$ cat src/rtl/mem_arb_pkg.sv
// Shared types for the BRAM burst-port arbiter: FSM states and port indices.
package mem_arb_pkg;

  typedef enum logic [1:0] {
    IDLE    = 2'd0,
    BUSY0   = 2'd1,
    BUSY1   = 2'd2,
    RELEASE = 2'd3
  } arb_state_e;

  localparam logic PORT_ICACHE = 1'b0;
  localparam logic PORT_DCACHE = 1'b1;

endpackage

$ cat src/rtl/mem_arbiter_rr_pick2.sv
// Two-way round-robin selector: a lone requester wins, a contested request
// goes to the port that was not granted last.
module rr_pick2
  import mem_arb_pkg::*;
(
  input  logic [1:0] req,
  input  logic       last_gnt,
  output logic [1:0] pick
);

  // One-hot winner selection
  always_comb begin
    pick = 2'b00;
    case (req)
      2'b01:   pick = 2'b01;
      2'b10:   pick = 2'b10;
      2'b11:   pick = (last_gnt == PORT_DCACHE) ? 2'b01 : 2'b10;
      default: pick = 2'b00;
    endcase
  end

endmodule

$ cat src/rtl/mem_arbiter.sv
// Shares one BRAM burst port between icache (port 0) and dcache (port 1),
// locking the grant per burst with a beat watchdog against a stuck BRAM.
module mem_arbiter
  import mem_arb_pkg::*;
#(
  parameter int unsigned DATA_WIDTH = 32,
  parameter int unsigned ADDR_WIDTH = 16,
  parameter int unsigned BURST_LEN  = 32,
  parameter int unsigned WDOG_SLACK = 8
) (
  input  logic                  clk,
  input  logic                  rst_n,
  input  logic [1:0]            req_op,
  input  logic [ADDR_WIDTH-1:0] addr0,
  input  logic [ADDR_WIDTH-1:0] addr1,
  input  logic [1:0]            rw,
  input  logic [DATA_WIDTH-1:0] write0,
  input  logic [DATA_WIDTH-1:0] write1,
  output logic [DATA_WIDTH-1:0] read,
  output logic [1:0]            read_valid,
  output logic [1:0]            write_req,
  output logic [1:0]            last,
  output logic [1:0]            grant,
  output logic                  wdog_err,
  output logic [ADDR_WIDTH-1:0] mem_addr,
  output logic                  mem_req_op,
  output logic                  mem_rw,
  input  logic [DATA_WIDTH-1:0] mem_read,
  input  logic                  mem_read_valid,
  output logic [DATA_WIDTH-1:0] mem_write,
  input  logic                  mem_write_req_input,
  input  logic                  mem_last
);

  localparam int unsigned WDOG_LIMIT = BURST_LEN + WDOG_SLACK;
  localparam int unsigned CNT_W      = $clog2(WDOG_LIMIT + 1);

  arb_state_e            state_r, state_s;
  logic [1:0]            grant_s;
  logic                  req_op_s;
  logic [ADDR_WIDTH-1:0] addr_s;
  logic                  rw_s;
  logic                  last_gnt_r, last_gnt_s;
  logic [CNT_W-1:0]      cnt_r, cnt_s;
  logic                  wdog_s;
  logic                  busy_s;
  logic                  wdog_hit_s;
  logic [1:0]            pick_s;

  rr_pick2 u_pick (
    .req      (req_op),
    .last_gnt (last_gnt_r),
    .pick     (pick_s)
  );

  assign busy_s     = (state_r == BUSY0) || (state_r == BUSY1);
  assign wdog_hit_s = busy_s && (cnt_r == CNT_W'(WDOG_LIMIT));
  assign read       = mem_read;

  // Next-state and registered-output computation
  always_comb begin
    state_s    = state_r;
    grant_s    = grant;
    req_op_s   = mem_req_op;
    addr_s     = mem_addr;
    rw_s       = mem_rw;
    last_gnt_s = last_gnt_r;
    cnt_s      = cnt_r;
    wdog_s     = wdog_err;
    case (state_r)
      IDLE: begin
        if (pick_s != 2'b00) begin
          grant_s  = pick_s;
          req_op_s = 1'b1;
          cnt_s    = '0;
          if (pick_s[PORT_DCACHE]) begin
            addr_s  = addr1;
            rw_s    = rw[1];
            state_s = BUSY1;
          end else begin
            addr_s  = addr0;
            rw_s    = rw[0];
            state_s = BUSY0;
          end
        end else begin
          state_s = IDLE;
        end
      end
      BUSY0, BUSY1: begin
        // A real mem_last wins over a simultaneous expiry: no error then
        if (mem_last || wdog_hit_s) begin
          state_s    = RELEASE;
          grant_s    = 2'b00;
          req_op_s   = 1'b0;
          last_gnt_s = (state_r == BUSY1) ? PORT_DCACHE : PORT_ICACHE;
          if (!mem_last) begin
            wdog_s = 1'b1;
          end else begin
            wdog_s = wdog_err;
          end
        end else begin
          cnt_s = cnt_r + CNT_W'(1);
        end
      end
      RELEASE: begin
        state_s = IDLE;
      end
      default: begin
        state_s  = IDLE;
        grant_s  = 2'b00;
        req_op_s = 1'b0;
      end
    endcase
  end

  // Arbiter state and registered BRAM request
  always_ff @(posedge clk or negedge rst_n) begin
    if (!rst_n) begin
      state_r    <= IDLE;
      grant      <= 2'b00;
      mem_req_op <= 1'b0;
      mem_addr   <= '0;
      mem_rw     <= 1'b0;
      last_gnt_r <= PORT_ICACHE;
      cnt_r      <= '0;
      wdog_err   <= 1'b0;
    end else begin
      state_r    <= state_s;
      grant      <= grant_s;
      mem_req_op <= req_op_s;
      mem_addr   <= addr_s;
      mem_rw     <= rw_s;
      last_gnt_r <= last_gnt_s;
      cnt_r      <= cnt_s;
      wdog_err   <= wdog_s;
    end
  end

  // Zero-latency routing of BRAM handshakes to the current owner only
  always_comb begin
    read_valid = 2'b00;
    write_req  = 2'b00;
    last       = 2'b00;
    mem_write  = '0;
    case (state_r)
      BUSY0: begin
        read_valid = {1'b0, mem_read_valid};
        write_req  = {1'b0, mem_write_req_input};
        last       = {1'b0, mem_last | wdog_hit_s};
        mem_write  = write0;
      end
      BUSY1: begin
        read_valid = {mem_read_valid, 1'b0};
        write_req  = {mem_write_req_input, 1'b0};
        last       = {mem_last | wdog_hit_s, 1'b0};
        mem_write  = write1;
      end
      default: begin
        read_valid = 2'b00;
        write_req  = 2'b00;
        last       = 2'b00;
        mem_write  = '0;
      end
    endcase
  end

endmodule

$ cat config.mk
export PLATFORM = asap7
export DESIGN_NAME = mem_arbiter
export DESIGN_NICKNAME = d
export VERILOG_FILES = /design/src/rtl/mem_arb_pkg.sv /design/src/rtl/mem_arbiter_rr_pick2.sv /design/src/rtl/mem_arbiter.sv
export SDC_FILE = /design/constraint.sdc
export NUM_CORES = 1
export LEC_CHECK = 0
export ABC_CLOCK_PERIOD_IN_PS = 150
export BUFFER_PORTS_ARGS = -buffer_cell BUFx2_ASAP7_75t_R
export CAP_MARGIN = 20
export CORE_MARGIN = 1
export CORE_UTILIZATION = 36
export CORNER = BC
export DETAILED_ROUTE_END_ITERATION = 6
export PLACE_DENSITY = 0.78
export SLEW_MARGIN = 0
export SYNTH_ARGS = -nofsm -noshare
export SYNTH_HDL_FRONTEND = slang
export SYNTH_HIERARCHICAL = 1
export SYNTH_MINIMUM_KEEP_SIZE = 0
export SYNTH_SLANG_ARGS = --single-unit
export TNS_END_PERCENT = 5
$ cat constraint.sdc
# times in ps, capacitances in fF
create_clock -name clk -period 150 [get_ports clk]
set_input_delay 7.5 -clock clk [delete_from_list [all_inputs] [get_ports clk]]
set_output_delay 7.5 -clock clk [all_outputs]
set_load 5 [all_outputs]
# Yosys cells after proc, flatten, opt, wreduce, memory -nomap -nowiden
# Index checks and enable logic that the tools add are counted.
# totals
register_bits	30
out_inout_bits	91
wordCells	55
# classes
addsub	1
eq_ne	10
n_mux	22
bitwise_logic	2
reduce_logical	12
# ops
cell	count
$pmux W32 S2	1
$mux W16	1
$pmux W2 S2	4
$mux W2	6
$mux W6	2
$pmux W2 S3	2
$pmux W6 S2	1
$reduce_and A3 Y1	3
$eq A2 B2 Y1 const B	4
$add A6 B1 Y6 const B	1
$eq A6 B6 Y1 const B	1
$ne A2 B2 Y1 const B	3
$eq A2 B1 Y1 const B	2
$mux W1	4
$reduce_and A2 Y1	2
$reduce_bool A2 Y1	2
$logic_not A2 Y1	1
$logic_or A1 B1 Y1	2
$pmux W1 S2	1
$reduce_or A2 Y1	1
$logic_and A1 B1 Y1	1
$not A1 Y1	1
$or A1 B1 Y1	1

# Depth between registers and ports, before layout
# Gate-level depths: netlist of run 1.
# logic_depth
word_depth	6
mapped_depth	7
mapped_depth_nobuf	6

# Modules after synthesis
# The synthesis of run 1 kept the hierarchy.
# by_module_without_submodules
module	instances	cells_per_inst	area_per_inst_um2	seq_area_each_um2
mem_arbiter	1	260	32.091	11.372
rr_pick2	1	3	0.277	0.000

# Worst setup path before layout of run 1
# Ideal clock, no wire load.
# synth_path
kind	register to register
startpoint	reg last_gnt_r
endpoint	reg mem_addr[10]
setup_time_ps	15.1
arrival_time_ps	159.2
t_required_ps	134.9
setup_slack_ps	-24.3
stages_incl_launch_ff	8
n_path_buf	1
synth_period_minus_slack_ps	174.3
path_cell_list	DFFASRHQNx1 INVx1 AOI21x1 INVx2 BUFx2 NAND2x1 OA211x2 AOI21x1
# synth_between
elab_chain_len	4
word_cells_on_any_way	5
# synth_rtl
item	line	source
start: declaration	mem_arbiter.sv:43	logic last_gnt_r, last_gnt_s;
start signal: assignment	mem_arbiter.sv:133	last_gnt_r <= last_gnt_s;
$mux W2 (*)	mem_arbiter_rr_pick2.sv:17	2'b11: pick = (last_gnt == PORT_DCACHE) ? 2'b01 : 2'b10;
$pmux W2 S3 (*)	mem_arbiter_rr_pick2.sv:14	case (req)
named net pick_s[1]	mem_arbiter.sv:48	logic [1:0] pick_s;
$reduce_bool A2 Y1	mem_arbiter.sv:72	if (pick_s != 2'b00) begin
$reduce_and A2 Y1 (no source line)	n/a	
end signal: assignment	mem_arbiter.sv:131	mem_addr <= addr_s;
end: declaration	mem_arbiter.sv:25	output logic [ADDR_WIDTH-1:0] mem_addr,
# The timed path passes the listed nets; every way through them passes the cells marked *.
# A chain may end at the register's enable or synchronous reset.

# Worst setup path in the final report of run 1
# layout_path
startpoint	reg cnt_r[0]
endpoint	out last[1]
# layout_between
elab_chain_len	4
# layout_rtl
item	line	source
start: declaration	mem_arbiter.sv:44	logic [CNT_W-1:0] cnt_r, cnt_s;
start signal: assignment	mem_arbiter.sv:134	cnt_r <= cnt_s;
$eq A6 B6 Y1	mem_arbiter.sv:57	assign wdog_hit_s = busy_s && (cnt_r == CNT_W'(WDOG_LIMIT));
$logic_and A1 B1 Y1	mem_arbiter.sv:57	
$or A1 B1 Y1	mem_arbiter.sv:155	last = {mem_last | wdog_hit_s, 1'b0};
$pmux W2 S2	mem_arbiter.sv:145	case (state_r)
end: declaration	mem_arbiter.sv:22	output logic [1:0] last,
# No other way between the ends.

==> results of run 1 <==
## flip-flops by register name, indices dropped and copies added (netlist names)
| register | flops |
|---|---|
| mem_rw | 1 |
| wdog_err | 1 |
| grant | 2 |
| mem_req_op | 1 |
| last_gnt_r | 1 |
| mem_addr | 16 |
| state_r | 2 |
| cnt_r | 6 |
## layout make-up
class | count | area share [%]
inverter | 51 | 4.19
multi-input combinational | 137 | 29.2
tie | 30 | 2.40
sequential | 30 | 20.8
tap | 68 | 3.63
timing repair buffer | 245 | 38.3
clock buffer | 8 | 1.55
## layer usage
layer	GRT usage [%]	vias up
M1	-	1309
M2	18.4	1681
M3	19.4	267
M4	6.25	127
M5	4.48	18
M6	0.477	0
M7	0	-
## kinds of logic (layout without fill, tap and decap cells)
| logic type | Yosys count | count (layout) | share of synthesized area (%) |
|---|---|---|---|
| DFF | 30 | 30 | 35.1 |
| xor gates and xnor gates | 1 | 1 | 0.495 |
| other | 1 | 30 | 0.135 |
| buffers and inverters | 97 | 304 | 17.9 |
| and+or+nand+nor | 41 | 43 | 11.7 |
| AOI/OAI and AO/OA | 93 | 93 | 34.7 |
## timing repair
action / in CTS / in global routing
pin swaps: 24 / 10
gates resized for setup: 105 / 15
cloned: 5 / 0
hold buffers: 37 / 0
endpoints found under the hold margin: 48 / 0
setup buffers: 9 / 2
setup endpoints to repair: 65 / 68
## synthesized netlist by cell type
| cell type | n |
|---|---|
| AND2x2 | 6 |
| AND3x1 | 5 |
| AND5x1 | 1 |
| AO21x1 | 5 |
| AO22x1 | 34 |
| AO32x1 | 2 |
| AOI21x1 | 19 |
| BUFx2 | 42 |
| BUFx3 | 2 |
| BUFx6f | 2 |
| DFFASRHQNx1 | 30 |
| INVx1 | 49 |
| INVx2 | 2 |
| NAND2x1 | 19 |
| NOR2x1 | 1 |
| OA211x2 | 17 |
| OA21x2 | 6 |
| OAI21x1 | 6 |
| OAI22x1 | 4 |
| OR2x6 | 1 |
| OR3x1 | 4 |
| OR4x1 | 3 |
| OR5x1 | 1 |
| TIEHIx1 | 1 |
| XNOR2x2 | 1 |
## cells in the final DEF, fill, tap and decap left out, types with 2 or more instances in the layout
master and n:
OAI21x1 6, INVx1 47, DFFASRHQNx1 30, OR3x1 4
AO21x1 4, OAI22x1 4, AND2x4 4, AO22x1 15
OA211x2 17, AO32x1 2, BUFx3 51, AND3x1 5
TIEHIx1 30, OA21x2 6, AOI21x1 19, BUFx6f 31
NAND2x1 19, OR4x1 3, BUFx2 168, AND2x2 3
AO22x2 19, INVx2 4
## worst register-to-register path, stage delays in order, from the launching register on
cell and delay (ps):
DFFASRHQNx1 55, BUFx3 20, BUFx3 12, XNOR2x2 28
OR2x6 21, OAI21x1 28, OAI22x1 18
## worst max path at each step
stage	endpoint	startpoint	depth (start not counted)	slack (ps)
after CTS	last[0]	cnt_r[0]	5	-44
after floorplan	mem_addr[10]	state_r[0]	5	-12
final	last[1]	cnt_r[0]	5	-41
after global placement	cnt_r[2]	state_r[0]	5	-16
after detailed placement	cnt_r[2]	state_r[0]	5	-21
after global routing	last[0]	cnt_r[0]	5	-47
## report_power, final
part / total [mW] / internal [mW] / switching (mW) / leakage, nW
Sequential: 0.630 / 0.520 / 0.110 / 3.58
Combinational: 2.41 / 1.18 / 1.23 / 27.0
Clock: 0.231 / 0.128 / 0.104 / 0.641
Total: 3.27 / 1.83 / 1.44 / 31.3
==> tab_implementation.tex, run 1 <==
\begin{tabular}{lr}
\hline
Metric & Value \\
\hline
\multicolumn{2}{l}{\textbf{Place}} \\
\quad Global placement routability congestion & 0.565 \\
\quad DPL Wire Length & just under 800 µm \\
\quad Placed instance count & 508 \\
\quad Post-placement cell area & 46.9 µm² \\
\quad Worst slack, placed & -20.9 ps \\
\quad IO buf count & 163 \\
\multicolumn{2}{l}{\textbf{Clock network}} \\
\quad Clock latency reported for the late side of the worst-skew pair & roughly 37 ps \\
\quad Clk buf depth & 2 \\
\quad H-Tree Level Count & 2 \\
\quad Library cell used as clock root buffer & BUFx2 \\
\quad CTS tree & built \\
\quad Sink Count & 30 \\
\quad Inserted Clock Buffers & 5 \\
\quad Clock transition at the registers of the reported paths & 21 ps \\
\multicolumn{2}{l}{\textbf{STA}} \\
\quad Max frequency & 5230 MHz \\
\quad Worst-margin pin slew & 97.3 ps \\
\quad Final hold violations & 0 \\
\quad Worst Hold Margin & around 6.6 ps \\
\quad Period utilization & 127\% \\
\quad Count of endpoints failing setup in the final report & 67 \\
\quad Least setup slack across all paths after layout & -41.0 ps \\
\quad Sum Neg Setup Slack & -1921 ps \\
\quad Setup clock skew after layout & 2.69 ps \\
\quad Setup repair after global routing missed its margin & yes \\
\quad Number of max-slew violations in the final report & 0 \\
\quad Shortest clock period the worst path allows after layout & 191 ps \\
\quad Max-slew headroom at the worst pin & 69.6\% \\
\multicolumn{2}{l}{\textbf{Power and ir drop}} \\
\quad Leakage power & approximately 31 nW \\
\quad Post-route total power & 3.27 mW \\
\quad Worst-case vdd ir drop & between 0.01 and 0.015 V \\
\quad Power per standard cell area & 59900 mW/mm² \\
\multicolumn{2}{l}{\textbf{Worst setup path}} \\
\quad Sort of element at the start of the critical path & register \\
\quad Cell family with the largest share of critical-path delay & simple AND/OR/NAND/NOR gates \\
\quad Critical-path cell list & INVx1, OR5x1, NAND2x1, AND2x2, BUFx6f \\
\quad Buf/Inv on CP & 2 \\
\quad Register-to-Register Setup Slack & -38 ps \\
\quad Worst Setup Path Type & register to primary output \\
\quad CP Data Arrival Time & 184 ps \\
\quad Highest-delay cell along the critical path & DFFASRHQNx1 \\
\quad FF-to-FF End & cnt\_r[2] \\
\quad Biggest cell delay along the critical path & 49 ps \\
\quad Endpoint required time on the critical path & 143 ps \\
\quad Peak fanout along the critical path & 5 \\
\quad R2r worst-path depth & 6 \\
\quad Crit Reg-Reg Startpoint & state\_r[0] \\
\quad Crit path capture type & primary output \\
\multicolumn{2}{l}{\textbf{Run}} \\
\quad Max Cap Violations & 0 \\
\multicolumn{2}{l}{\textbf{Logic synthesis}} \\
\quad Share of the synthesized area in the top cell type & 35.1\% \\
\quad Synth Instances & between 200 and 300 \\
\quad Leading area contributor after synthesis & DFFASRHQNx1 \\
\quad Post-Synthesis Cell Area & 32.4 µm² \\
\quad Average footprint of a synthesized cell & between 0.1 and 0.15 µm² \\
\quad Count of distinct cell types in the synthesized netlist & 25 \\
\quad Register bit total from synthesis & 30 \\
\quad Proportion of synthesized chip area in sequential cells & 35.1\% \\
\quad Main area contributors after synthesis & DFFASRHQNx1 35\%, AO22x1 14\%, BUFx2 9.5\%, AOI21x1 6.8\%, INVx1 6.6\% \\
\quad Synth warn & 33 \\
\multicolumn{2}{l}{\textbf{Route}} \\
\quad DR DRC count & 0 \\
\quad Number of optimization iterations in the first detailed-route pass & 2 \\
\quad DR WL/cell & 1.87 µm \\
\quad Antenna-violating nets left & 0 \\
\quad M3 wire length & 480 µm \\
\quad Number of DRC markers after the initial detailed-route iteration & 106 \\
\quad DR vias & 3402 \\
\quad M4 routed wirelength & 151 µm \\
\quad Top routing layer in use & M6 \\
\quad DR vias/cell & roughly 6 \\
\quad WL M2 & 338 µm \\
\quad Total detailed-routing wirelength & 1060 µm \\
\multicolumn{2}{l}{\textbf{Hold path}} \\
\quad Path class of the lowest-slack min-delay path & input pin to register \\
\quad Worst hold path stage count & 5 \\
\quad End point of the worst hold path & mem\_addr[0] \\
\quad Startpoint of the worst hold path & addr1[0] \\
\multicolumn{2}{l}{\textbf{Outcome}} \\
\quad Violations in the final reports & setup timing \\
\quad Status & finished, violations left \\
\multicolumn{2}{l}{\textbf{Finish}} \\
\quad Area of the multi-input gates & $\sim$16 µm² \\
\quad Area growth from synthesis to layout & 68.9\% \\
\quad Share of layout cells above drive strength 1 & 61.9\% \\
\quad Net count reported at finish & 637 \\
\quad Filler-free cell count of the finished design & $\sim$570 \\
\quad Number of filler cells placed in the layout & 445 \\
\quad Final non-filler cell area & 54.7 µm² \\
\quad N\_diodes & 0 \\
\quad Sequential cell area & 11.4 µm² \\
\quad Final core utilization & approximately 63\% \\
\multicolumn{2}{l}{\textbf{Floorplan}} \\
\quad Effective utilization at floorplan & 37.3\% \\
\quad Top-level port count & 228 \\
\quad Die Y & $\sim$11 µm \\
\quad Die footprint & 132 µm² \\
\quad Floorplan die width & between 10 and 15 µm \\
\quad Floorplan row count & 34 \\
\quad Total core area & 86.8 µm² \\
\multicolumn{2}{l}{\textbf{GRT}} \\
\quad Vias in the first global route & 3443 \\
\quad Total track usage & $\sim$9.9\% \\
\quad Wire length of the first global-routing pass & 1690 µm \\
\quad Pin count of the biggest net entering global routing & 31 \\
\quad Global route overflow & 0 \\
\hline
\end{tabular}
No activity file was read; power rests on OpenSTA's default activity.
==> inputs of run 2 (changes only) <==
--- a/config.mk
+++ b/config.mk
@@ -5,14 +5,14 @@
 export SDC_FILE = /design/constraint.sdc
 export NUM_CORES = 1
 export LEC_CHECK = 0
-export ABC_CLOCK_PERIOD_IN_PS = 150
+export ABC_CLOCK_PERIOD_IN_PS = 205
 export BUFFER_PORTS_ARGS = -buffer_cell BUFx2_ASAP7_75t_R
-export CAP_MARGIN = 20
 export CORE_MARGIN = 1
-export CORE_UTILIZATION = 36
+export CORE_UTILIZATION = 40
 export CORNER = BC
+export CTS_CLUSTER_DIAMETER = 25
 export DETAILED_ROUTE_END_ITERATION = 6
-export PLACE_DENSITY = 0.78
+export PLACE_DENSITY = 0.82
 export SLEW_MARGIN = 0
 export SYNTH_ARGS = -nofsm -noshare
 export SYNTH_HDL_FRONTEND = slang
==> constraint.sdc (replaced) <==
# times in ps, capacitances in fF
create_clock -name clk -period 205 [get_ports clk]
set_input_delay 10.25 -clock clk [delete_from_list [all_inputs] [get_ports clk]]
set_output_delay 10.25 -clock clk [all_outputs]
set_load 5 [all_outputs]
==> run 2 against run 1 <==
Flip-flop and latch count did not move. Final area down 10%. Register-to-register slack improved by 47 ps. The flow now finishes without violations. Critical endpoint unchanged. Die area decreased by 8.3%. Global-route usage is 0.32 points lower.
==> tab_implementation.tex, run 2 (synthesis results as in run 1) <==
\begin{tabular}{lr}
\hline
Metric & Value \\
\hline
\multicolumn{2}{l}{\textbf{Floorplan}} \\
\quad Floorplan row count & 33 (was 34) \\
\quad Floorplan die width & 11.0 µm (was 11.5 µm) \\
\quad Top-level port count & 228 (unchanged) \\
\quad Total core area & 79.9 µm² (was 86.8 µm²) \\
\quad Die footprint & 121 µm² (was 132 µm²) \\
\quad Die Y & 11.0 µm (was 11.5 µm) \\
\quad Effective utilization at floorplan & 40.5\% (was 37.3\%) \\
\multicolumn{2}{l}{\textbf{Worst setup path}} \\
\quad Endpoint required time on the critical path & 195 ps (was 143 ps) \\
\quad Sort of element at the start of the critical path & register (unchanged) \\
\quad Crit path capture type & primary output (unchanged) \\
\quad Crit Reg-Reg Startpoint & state\_r[0] (unchanged) \\
\quad Highest-delay cell along the critical path & DFFASRHQNx1 (unchanged) \\
\quad Buf/Inv on CP & 2 (unchanged) \\
\quad Biggest cell delay along the critical path & 49 ps (about the same) \\
\quad Critical path depth in cells & 5 (unchanged) \\
\quad Critical Path Start & cnt\_r[0] (unchanged) \\
\quad Cell family with the largest share of critical-path delay & simple AND/OR/NAND/NOR gates (unchanged) \\
\quad Worst Setup Path Type & register to primary output (unchanged) \\
\quad Critical-path cell list & INVx2, OR5x1, NAND2x1, AND2x2, BUFx6f (was INVx1, OR5x1, NAND2x1, AND2x2, BUFx6f) \\
\quad Peak fanout along the critical path & 5 (unchanged) \\
\quad R2r worst-path depth & 7 (was 6) \\
\quad CP Data Arrival Time & 191 ps (was 184 ps) \\
\multicolumn{2}{l}{\textbf{Route}} \\
\quad DR vias & 3260 (was 3402) \\
\quad DR vias/cell & 6.08 (was 5.98) \\
\quad DR DRC count & 0 (unchanged) \\
\quad Number of DRC markers after the initial detailed-route iteration & 86 (was 106) \\
\quad Total detailed-routing wirelength & 960 µm (was 1060 µm) \\
\quad Number of optimization iterations in the first detailed-route pass & 2 (unchanged) \\
\quad DR WL/cell & 1.79 µm (was 1.87 µm) \\
\quad Antenna-violating nets left & 0 (unchanged) \\
\multicolumn{2}{l}{\textbf{Clock network}} \\
\quad Clock latency reported for the late side of the worst-skew pair & 37 ps (about the same) \\
\quad Library cell used as clock root buffer & BUFx2 (unchanged) \\
\quad Sink Count & 30 (unchanged) \\
\quad H-Tree Level Count & 2 (unchanged) \\
\quad Clock transition at the registers of the reported paths & 22 ps (was 21 ps) \\
\quad Clk buf depth & 2 (unchanged) \\
\quad Inserted Clock Buffers & 5 (unchanged) \\
\quad CTS tree & built (unchanged) \\
\multicolumn{2}{l}{\textbf{GRT}} \\
\quad Pin count of the biggest net entering global routing & 36 (was 31) \\
\quad Total track usage & 9.58\% (was 9.91\%) \\
\quad Wire length of the first global-routing pass & 1520 µm (was 1690 µm) \\
\quad Vias in the first global route & 3334 (was 3443) \\
\quad Global route overflow & 0 (unchanged) \\
\multicolumn{2}{l}{\textbf{Power and ir drop}} \\
\quad Worst-case vdd ir drop & 0.00764 V (was 0.0137 V) \\
\quad Power per standard cell area & 41400 mW/mm² (was 59900 mW/mm²) \\
\quad Leakage power & 25.2 nW (was 31.3 nW) \\
\quad Post-route total power & 2.03 mW (was 3.27 mW) \\
\multicolumn{2}{l}{\textbf{STA}} \\
\quad Count of endpoints failing setup in the final report & 0 (was 67) \\
\quad Max frequency & 4970 MHz \\
\quad Max-slew headroom at the worst pin & 73.2\% (was 69.6\%) \\
\quad Number of max-slew violations in the final report & 0 (unchanged) \\
\quad Final hold violations & 0 (unchanged) \\
\quad Shortest clock period the worst path allows after layout & 201 ps \\
\quad Setup repair after global routing missed its margin & yes (unchanged) \\
\quad Setup clock skew after layout & 3.42 ps (was 2.69 ps) \\
\quad Period utilization & 98.1\% \\
\quad Worst-margin pin slew & 85.8 ps (was 97.3 ps) \\
\multicolumn{2}{l}{\textbf{Outcome}} \\
\quad Status & completed (was finished, violations left) \\
\multicolumn{2}{l}{\textbf{Finish}} \\
\quad Most frequent standard cell in the layout excluding fill and tap cells & BUFx2 (unchanged) \\
\quad Final core utilization & 61.6\% (was 63.0\%) \\
\quad Share of layout cells above drive strength 1 & 54.9\% (was 61.9\%) \\
\quad Registers with the most flip-flops & mem\_addr x16, cnt\_r x6 (unchanged) \\
\quad Net count reported at finish & 606 (was 637) \\
\quad Register bank with the most flops & mem\_addr (unchanged) \\
\quad Top library cells by usage in the layout, fill and taps aside & 206 x BUFx2, 48 x INVx1, 34 x AO22x1 (was 168 x BUFx2, 51 x BUFx3, 47 x INVx1) \\
\quad Number of filler cells placed in the layout & 447 (was 445) \\
\quad N\_diodes & 0 (unchanged) \\
\quad Max reg flops & 16 (unchanged) \\
\quad Area growth from synthesis to layout & 51.9\% (was 68.9\%) \\
\multicolumn{2}{l}{\textbf{Place}} \\
\quad IO buf count & 163 (unchanged) \\
\quad Global placement routability congestion & 0.634 (was 0.565) \\
\quad DPL Wire Length & 735 µm (was 779 µm) \\
\multicolumn{2}{l}{\textbf{Hold path}} \\
\quad Worst hold path stage count & 4 (was 5) \\
\quad Path class of the lowest-slack min-delay path & input pin to register (unchanged) \\
\quad Startpoint of the worst hold path & req\_op[1] (was addr1[0]) \\
\multicolumn{2}{l}{\textbf{Run}} \\
\quad Max Cap Violations & 0 (unchanged) \\
\hline
\end{tabular}
[run 2: cell count changes in the layout (fill, tap and decap cells not counted), sizes merged]
cell,delta
AND2,-2
BUF,-29
[run 2: report_power, final]
| group | switching, mW | internal (mW) |
|---|---|---|
| clock | 0.0770 | 0.0934 |
| combinational | 0.821 | 0.587 |
| sequential | 0.0750 | 0.380 |
| total | 0.973 | 1.06 |
[run 2: cell type report]
type / count / area, µm² / area share (%)
timing repair buffer: 216 / 16.2 / 32.9
multi-input combinational: 135 / 15.3 / 31.1
sequential: 30 / 11.4 / 23.1
inverter: 51 / 2.27 / 4.63
tap: 66 / 1.92 / 3.91
tie: 30 / 1.31 / 2.67
clock buffer: 8 / 0.846 / 1.72
[run 2: stage by stage]
step | setup TNS, ps | setup WS (ps) | hold slack [ps] | cell area (µm²) | instances
floorplan | 0 | 30.7 | -6.65 | 33.6 | 292
global placement | 0 | 27.7 | 20.6 | 44.5 | 481
detailed placement | 0 | 24.0 | 20.6 | 44.5 | 481
CTS | -1.47 | -1.47 | 0.312 | 48.8 | 533
global route | -4.32 | -2.19 | 2.49 | 49.2 | 536
finish | 0 | 3.90 | 2.98 | 49.2 | 536
[run 2: tightest hold or removal path, cell delays in order]
cell	delay, ps
BUFx2	11
INVx2	5
AOI21x1	10
AO32x1	16
[run 2: repair_timing]
action | CTS | global route
setup buffers | 6 | 2
hold buffers | 38 | 1
endpoints found under the hold margin | 48 | 2
gates cloned | 0 | 0
pin swaps | 0 | 3
setup endpoints to repair | 34 | 2
gates resized for setup | 2 | 7
[run 2: metal layers]
metal	vias to the layer above	routed length (µm)	global-route usage, %
M7	-	0	0
M3	262	416	17.8
M5	10	81	4.19
M4	151	138	5.92
M2	1592	312	18.8
M6	0	11	1.11
M1	1245	-	-
[run 2: path summary, 6_finish.rpt]
| kind | slack (ps) | to |
|---|---|---|
| max | 4 | last[1] |
| min | 3 | grant[1] |
| max reg2reg | 9 | mem_addr[15] |
| min reg2reg | 38 | wdog_err |
| max in group asynchronous | 150 | mem_addr[11] |
| min in group asynchronous | 6 | cnt_r[0] |
==> inputs of run 3 (changes only) <==
--- a/config.mk
+++ b/config.mk
@@ -13,6 +13,7 @@
 export CTS_CLUSTER_DIAMETER = 25
 export DETAILED_ROUTE_END_ITERATION = 6
 export PLACE_DENSITY = 0.82
+export REMOVE_ABC_BUFFERS = 1
 export SLEW_MARGIN = 0
 export SYNTH_ARGS = -nofsm -noshare
 export SYNTH_HDL_FRONTEND = slang
==> run 3 against run 2 <==
Die area did not move. Sequential power about the same. Core utilization fell by 0.13 points. Clock power barely moved. Non-clock buffer count fell by 1. Global-route usage is 0.80 points higher. Critical path depth stayed put. Final area is 0.21% lower. Critical endpoint unchanged.
==> tab_implementation.tex, run 3 (synthesis results as in run 1) <==
\begin{tabular}{lr}
\hline
Metric & Value \\
\hline
\multicolumn{2}{l}{\textbf{Outcome}} \\
\quad Status & completed (unchanged) \\
\multicolumn{2}{l}{\textbf{Route}} \\
\quad DR vias/cell & 6.23 (was 6.08) \\
\quad Number of DRC markers after the initial detailed-route iteration & 51 (was 86) \\
\quad Total detailed-routing wirelength & 1050 µm (was 960 µm) \\
\quad DR vias & 3327 (was 3260) \\
\quad Antenna-violating nets left & 0 (unchanged) \\
\quad DR WL/cell & 1.96 µm (was 1.79 µm) \\
\quad DR DRC count & 0 (unchanged) \\
\quad Number of optimization iterations in the first detailed-route pass & 3 (was 2) \\
\multicolumn{2}{l}{\textbf{Worst setup path}} \\
\quad Critical-path cell list & INVx2, OR5x1, NAND2x1, AND2x2, BUFx4f (was INVx2, OR5x1, NAND2x1, AND2x2, BUFx6f) \\
\quad FF-to-FF End & mem\_addr[7] (was mem\_addr[15]) \\
\quad Peak fanout along the critical path & 4 (was 5) \\
\quad Worst Setup Path Type & register to primary output (unchanged) \\
\quad Highest-delay cell along the critical path & DFFASRHQNx1 (unchanged) \\
\quad Biggest cell delay along the critical path & 49 ps (about the same) \\
\quad Endpoint required time on the critical path & 195 ps (about the same) \\
\quad Sort of element at the start of the critical path & register (unchanged) \\
\quad Register-to-Register Setup Slack & 15 ps (was 9 ps) \\
\quad R2r worst-path depth & 6 (was 7) \\
\quad Crit path capture type & primary output (unchanged) \\
\quad Crit Reg-Reg Startpoint & state\_r[1] (was state\_r[0]) \\
\quad CP Data Arrival Time & 189 ps (was 191 ps) \\
\quad Endpoint of the most critical setup path & last[1] (unchanged) \\
\quad Critical Path Start & cnt\_r[0] (unchanged) \\
\multicolumn{2}{l}{\textbf{GRT}} \\
\quad Total track usage & 10.4\% (was 9.58\%) \\
\quad Global route overflow & 0 (unchanged) \\
\quad Top Usage Layer GRT & M2 (unchanged) \\
\quad Vias in the first global route & 3295 (was 3334) \\
\quad Pin count of the biggest net entering global routing & 36 (unchanged) \\
\quad Global-route track usage on M2 & 21.6\% (was 18.8\%) \\
\quad M4 track demand over resource in global routing & 7.30\% (was 5.92\%) \\
\quad M3 track demand over resource in global routing & 17.1\% (was 17.8\%) \\
\quad Wire length of the first global-routing pass & 1600 µm (was 1520 µm) \\
\multicolumn{2}{l}{\textbf{Hold path}} \\
\quad Path class of the lowest-slack min-delay path & input pin to register (unchanged) \\
\multicolumn{2}{l}{\textbf{Floorplan}} \\
\quad Floorplan row count & 33 (unchanged) \\
\quad Die Y & 11.0 µm (unchanged) \\
\quad Floorplan die width & 11.0 µm (unchanged) \\
\quad Die footprint & 121 µm² (unchanged) \\
\quad Total core area & 79.9 µm² (unchanged) \\
\quad Top-level port count & 228 (unchanged) \\
\quad Effective utilization at floorplan & 40.5\% (unchanged) \\
\multicolumn{2}{l}{\textbf{Finish}} \\
\quad Top library cells by usage in the layout, fill and taps aside & 203 x BUFx2, 48 x INVx1, 34 x AO22x1 (was 206 x BUFx2, 48 x INVx1, 34 x AO22x1) \\
\quad Max reg flops & 16 (unchanged) \\
\quad Registers with the most flip-flops & mem\_addr x16, cnt\_r x6 (unchanged) \\
\quad N\_diodes & 0 (unchanged) \\
\quad Most frequent standard cell in the layout excluding fill and tap cells & BUFx2 (unchanged) \\
\quad Net count reported at finish & 605 (was 606) \\
\quad Share of layout cells above drive strength 1 & 54.7\% (was 54.9\%) \\
\quad Register bank with the most flops & mem\_addr (unchanged) \\
\quad Final non-filler cell area & 49.1 µm² (was 49.2 µm²) \\
\quad Area growth from synthesis to layout & 51.6\% (was 51.9\%) \\
\quad Filler-free cell count of the finished design & 534 (was 536) \\
\multicolumn{2}{l}{\textbf{STA}} \\
\quad Shortest clock period the worst path allows after layout & 199 ps (was 201 ps) \\
\quad Setup clock skew after layout & 2.75 ps (was 3.42 ps) \\
\quad Final hold violations & 0 (unchanged) \\
\quad Count of endpoints failing setup in the final report & 0 (unchanged) \\
\quad Max frequency & 5030 MHz (was 4970 MHz) \\
\quad Max-slew headroom at the worst pin & 70.6\% (was 73.2\%) \\
\quad Setup repair after global routing missed its margin & yes (unchanged) \\
\quad Number of max-slew violations in the final report & 0 (unchanged) \\
\quad Worst-margin pin slew & 94.1 ps (was 85.8 ps) \\
\quad Period utilization & 97.0\% (was 98.1\%) \\
\quad Sum Neg Setup Slack & 0 ps (unchanged) \\
\multicolumn{2}{l}{\textbf{Clock network}} \\
\quad Library cell used as clock root buffer & BUFx2 (unchanged) \\
\quad H-Tree Level Count & 2 (unchanged) \\
\quad CTS tree & built (unchanged) \\
\quad Clock latency reported for the late side of the worst-skew pair & 36 ps (was 37 ps) \\
\quad Inserted Clock Buffers & 5 (unchanged) \\
\quad Clock transition at the registers of the reported paths & 21 ps (was 22 ps) \\
\quad Sink Count & 30 (unchanged) \\
\quad Clk buf depth & 2 (unchanged) \\
\multicolumn{2}{l}{\textbf{Power and ir drop}} \\
\quad Leakage power & 25.2 nW (about the same) \\
\quad Clock share of power & 8.5\% (was 8.4\%) \\
\quad Post-route total power & 2.03 mW (about the same) \\
\quad Internal power & 1.06 mW (about the same) \\
\quad Power dissipated by switching net loads & 0.968 mW (was 0.973 mW) \\
\quad Power per standard cell area & 41300 mW/mm² (was 41400 mW/mm²) \\
\quad Combinational fraction of design power & 69.0\% (was 69.2\%) \\
\quad Power share of the sequential group & 22.5\% (was 22.4\%) \\
\quad Switching part of the total power & 47.7\% (was 47.8\%) \\
\quad Worst-case vdd ir drop & 0.0136 V (was 0.00764 V) \\
\multicolumn{2}{l}{\textbf{Place}} \\
\quad DPL Wire Length & 806 µm (was 735 µm) \\
\quad Post-placement cell area & 44.6 µm² (was 44.5 µm²) \\
\quad Global placement routability congestion & 0.598 (was 0.634) \\
\quad IO buf count & 163 (unchanged) \\
\quad Placed instance count & 482 (was 481) \\
\multicolumn{2}{l}{\textbf{Run}} \\
\quad Max Cap Violations & 0 (unchanged) \\
\hline
\end{tabular}
run 3: changes by cell type in the layout (fill, tap and decap cells not counted):
cell	previous run	this run
BUFx4f	0	1
BUFx12	1	2
BUFx8	1	0
BUFx6f	3	2
BUFx3	13	14
BUFx2	206	203
run 3: area by class of cell:
cell class	count	area, µm²
fillers	402	30.8
multi-input cells	135	15.3
flip-flops and latches	30	11.4
clock buffers	7	0.831
repair buffers	215	16.1
well taps	66	1.92
inverters	51	2.27
tie cells	30	1.31
run 3: worst max-delay path: cells and delay by family (launching register included):
kind / cells / cell delay [ps]
AND/OR/NAND/NOR: 3 / 76
flip-flops: 1 / 49
buffers and inverters: 2 / 25
run 3: worst min-delay path by stage:
stage / start / end / cells after the start
after floorplan: rst_n / cnt_r[0] / 0
after global placement: mem_read[25] / read[25] / 0
after detailed placement: mem_read[25] / read[25] / 0
after CTS: mem_last / wdog_err / 3
after global routing: req_op[0] / grant[1] / 3
final: mem_last / wdog_err / 3
run 3: repair_timing:
action	in CTS	in global routing
setup buffers	4	4
pin swaps	1	2
hold endpoints to repair	47	0
hold buffers	37	0
resized for setup	3	5
setup endpoints to repair	34	2
gates cloned	0	0
run 3: through the flow:
step	setup WS [ps]	utilization, %	hold slack, ps
3_3_place_gp	29.5	55.8	20.8
4_1_cts	-1.82	60.8	0.849
6_report	6.08	61.4	1.69
3_5_place_dp	25.5	55.8	20.8
5_1_grt	-0.728	61.4	0.615
2_1_floorplan	-3.98	-	-6.65
run 3: power by group through the flow:
| stage | registers, mW | logic (mW) | clock network, mW |
|---|---|---|---|
| after global placement | 0.474 | 1.29 | 0 |
| final | 0.456 | 1.40 | 0.172 |
| after CTS | 0.456 | 1.39 | 0.175 |
| after global routing | 0.462 | 1.45 | 0.181 |
| after detailed placement | 0.478 | 1.29 | 0 |
| after floorplan | 0.484 | 0.908 | 0 |
run 3: routing by layer:
metal	up-vias	routed length (µm)	share of wire [%]
M1	1242	-	-
M7	-	0	0
M2	1639	344	33
M4	109	186	18
M6	0	32	3.1
M5	32	83	7.9
M3	305	400	38
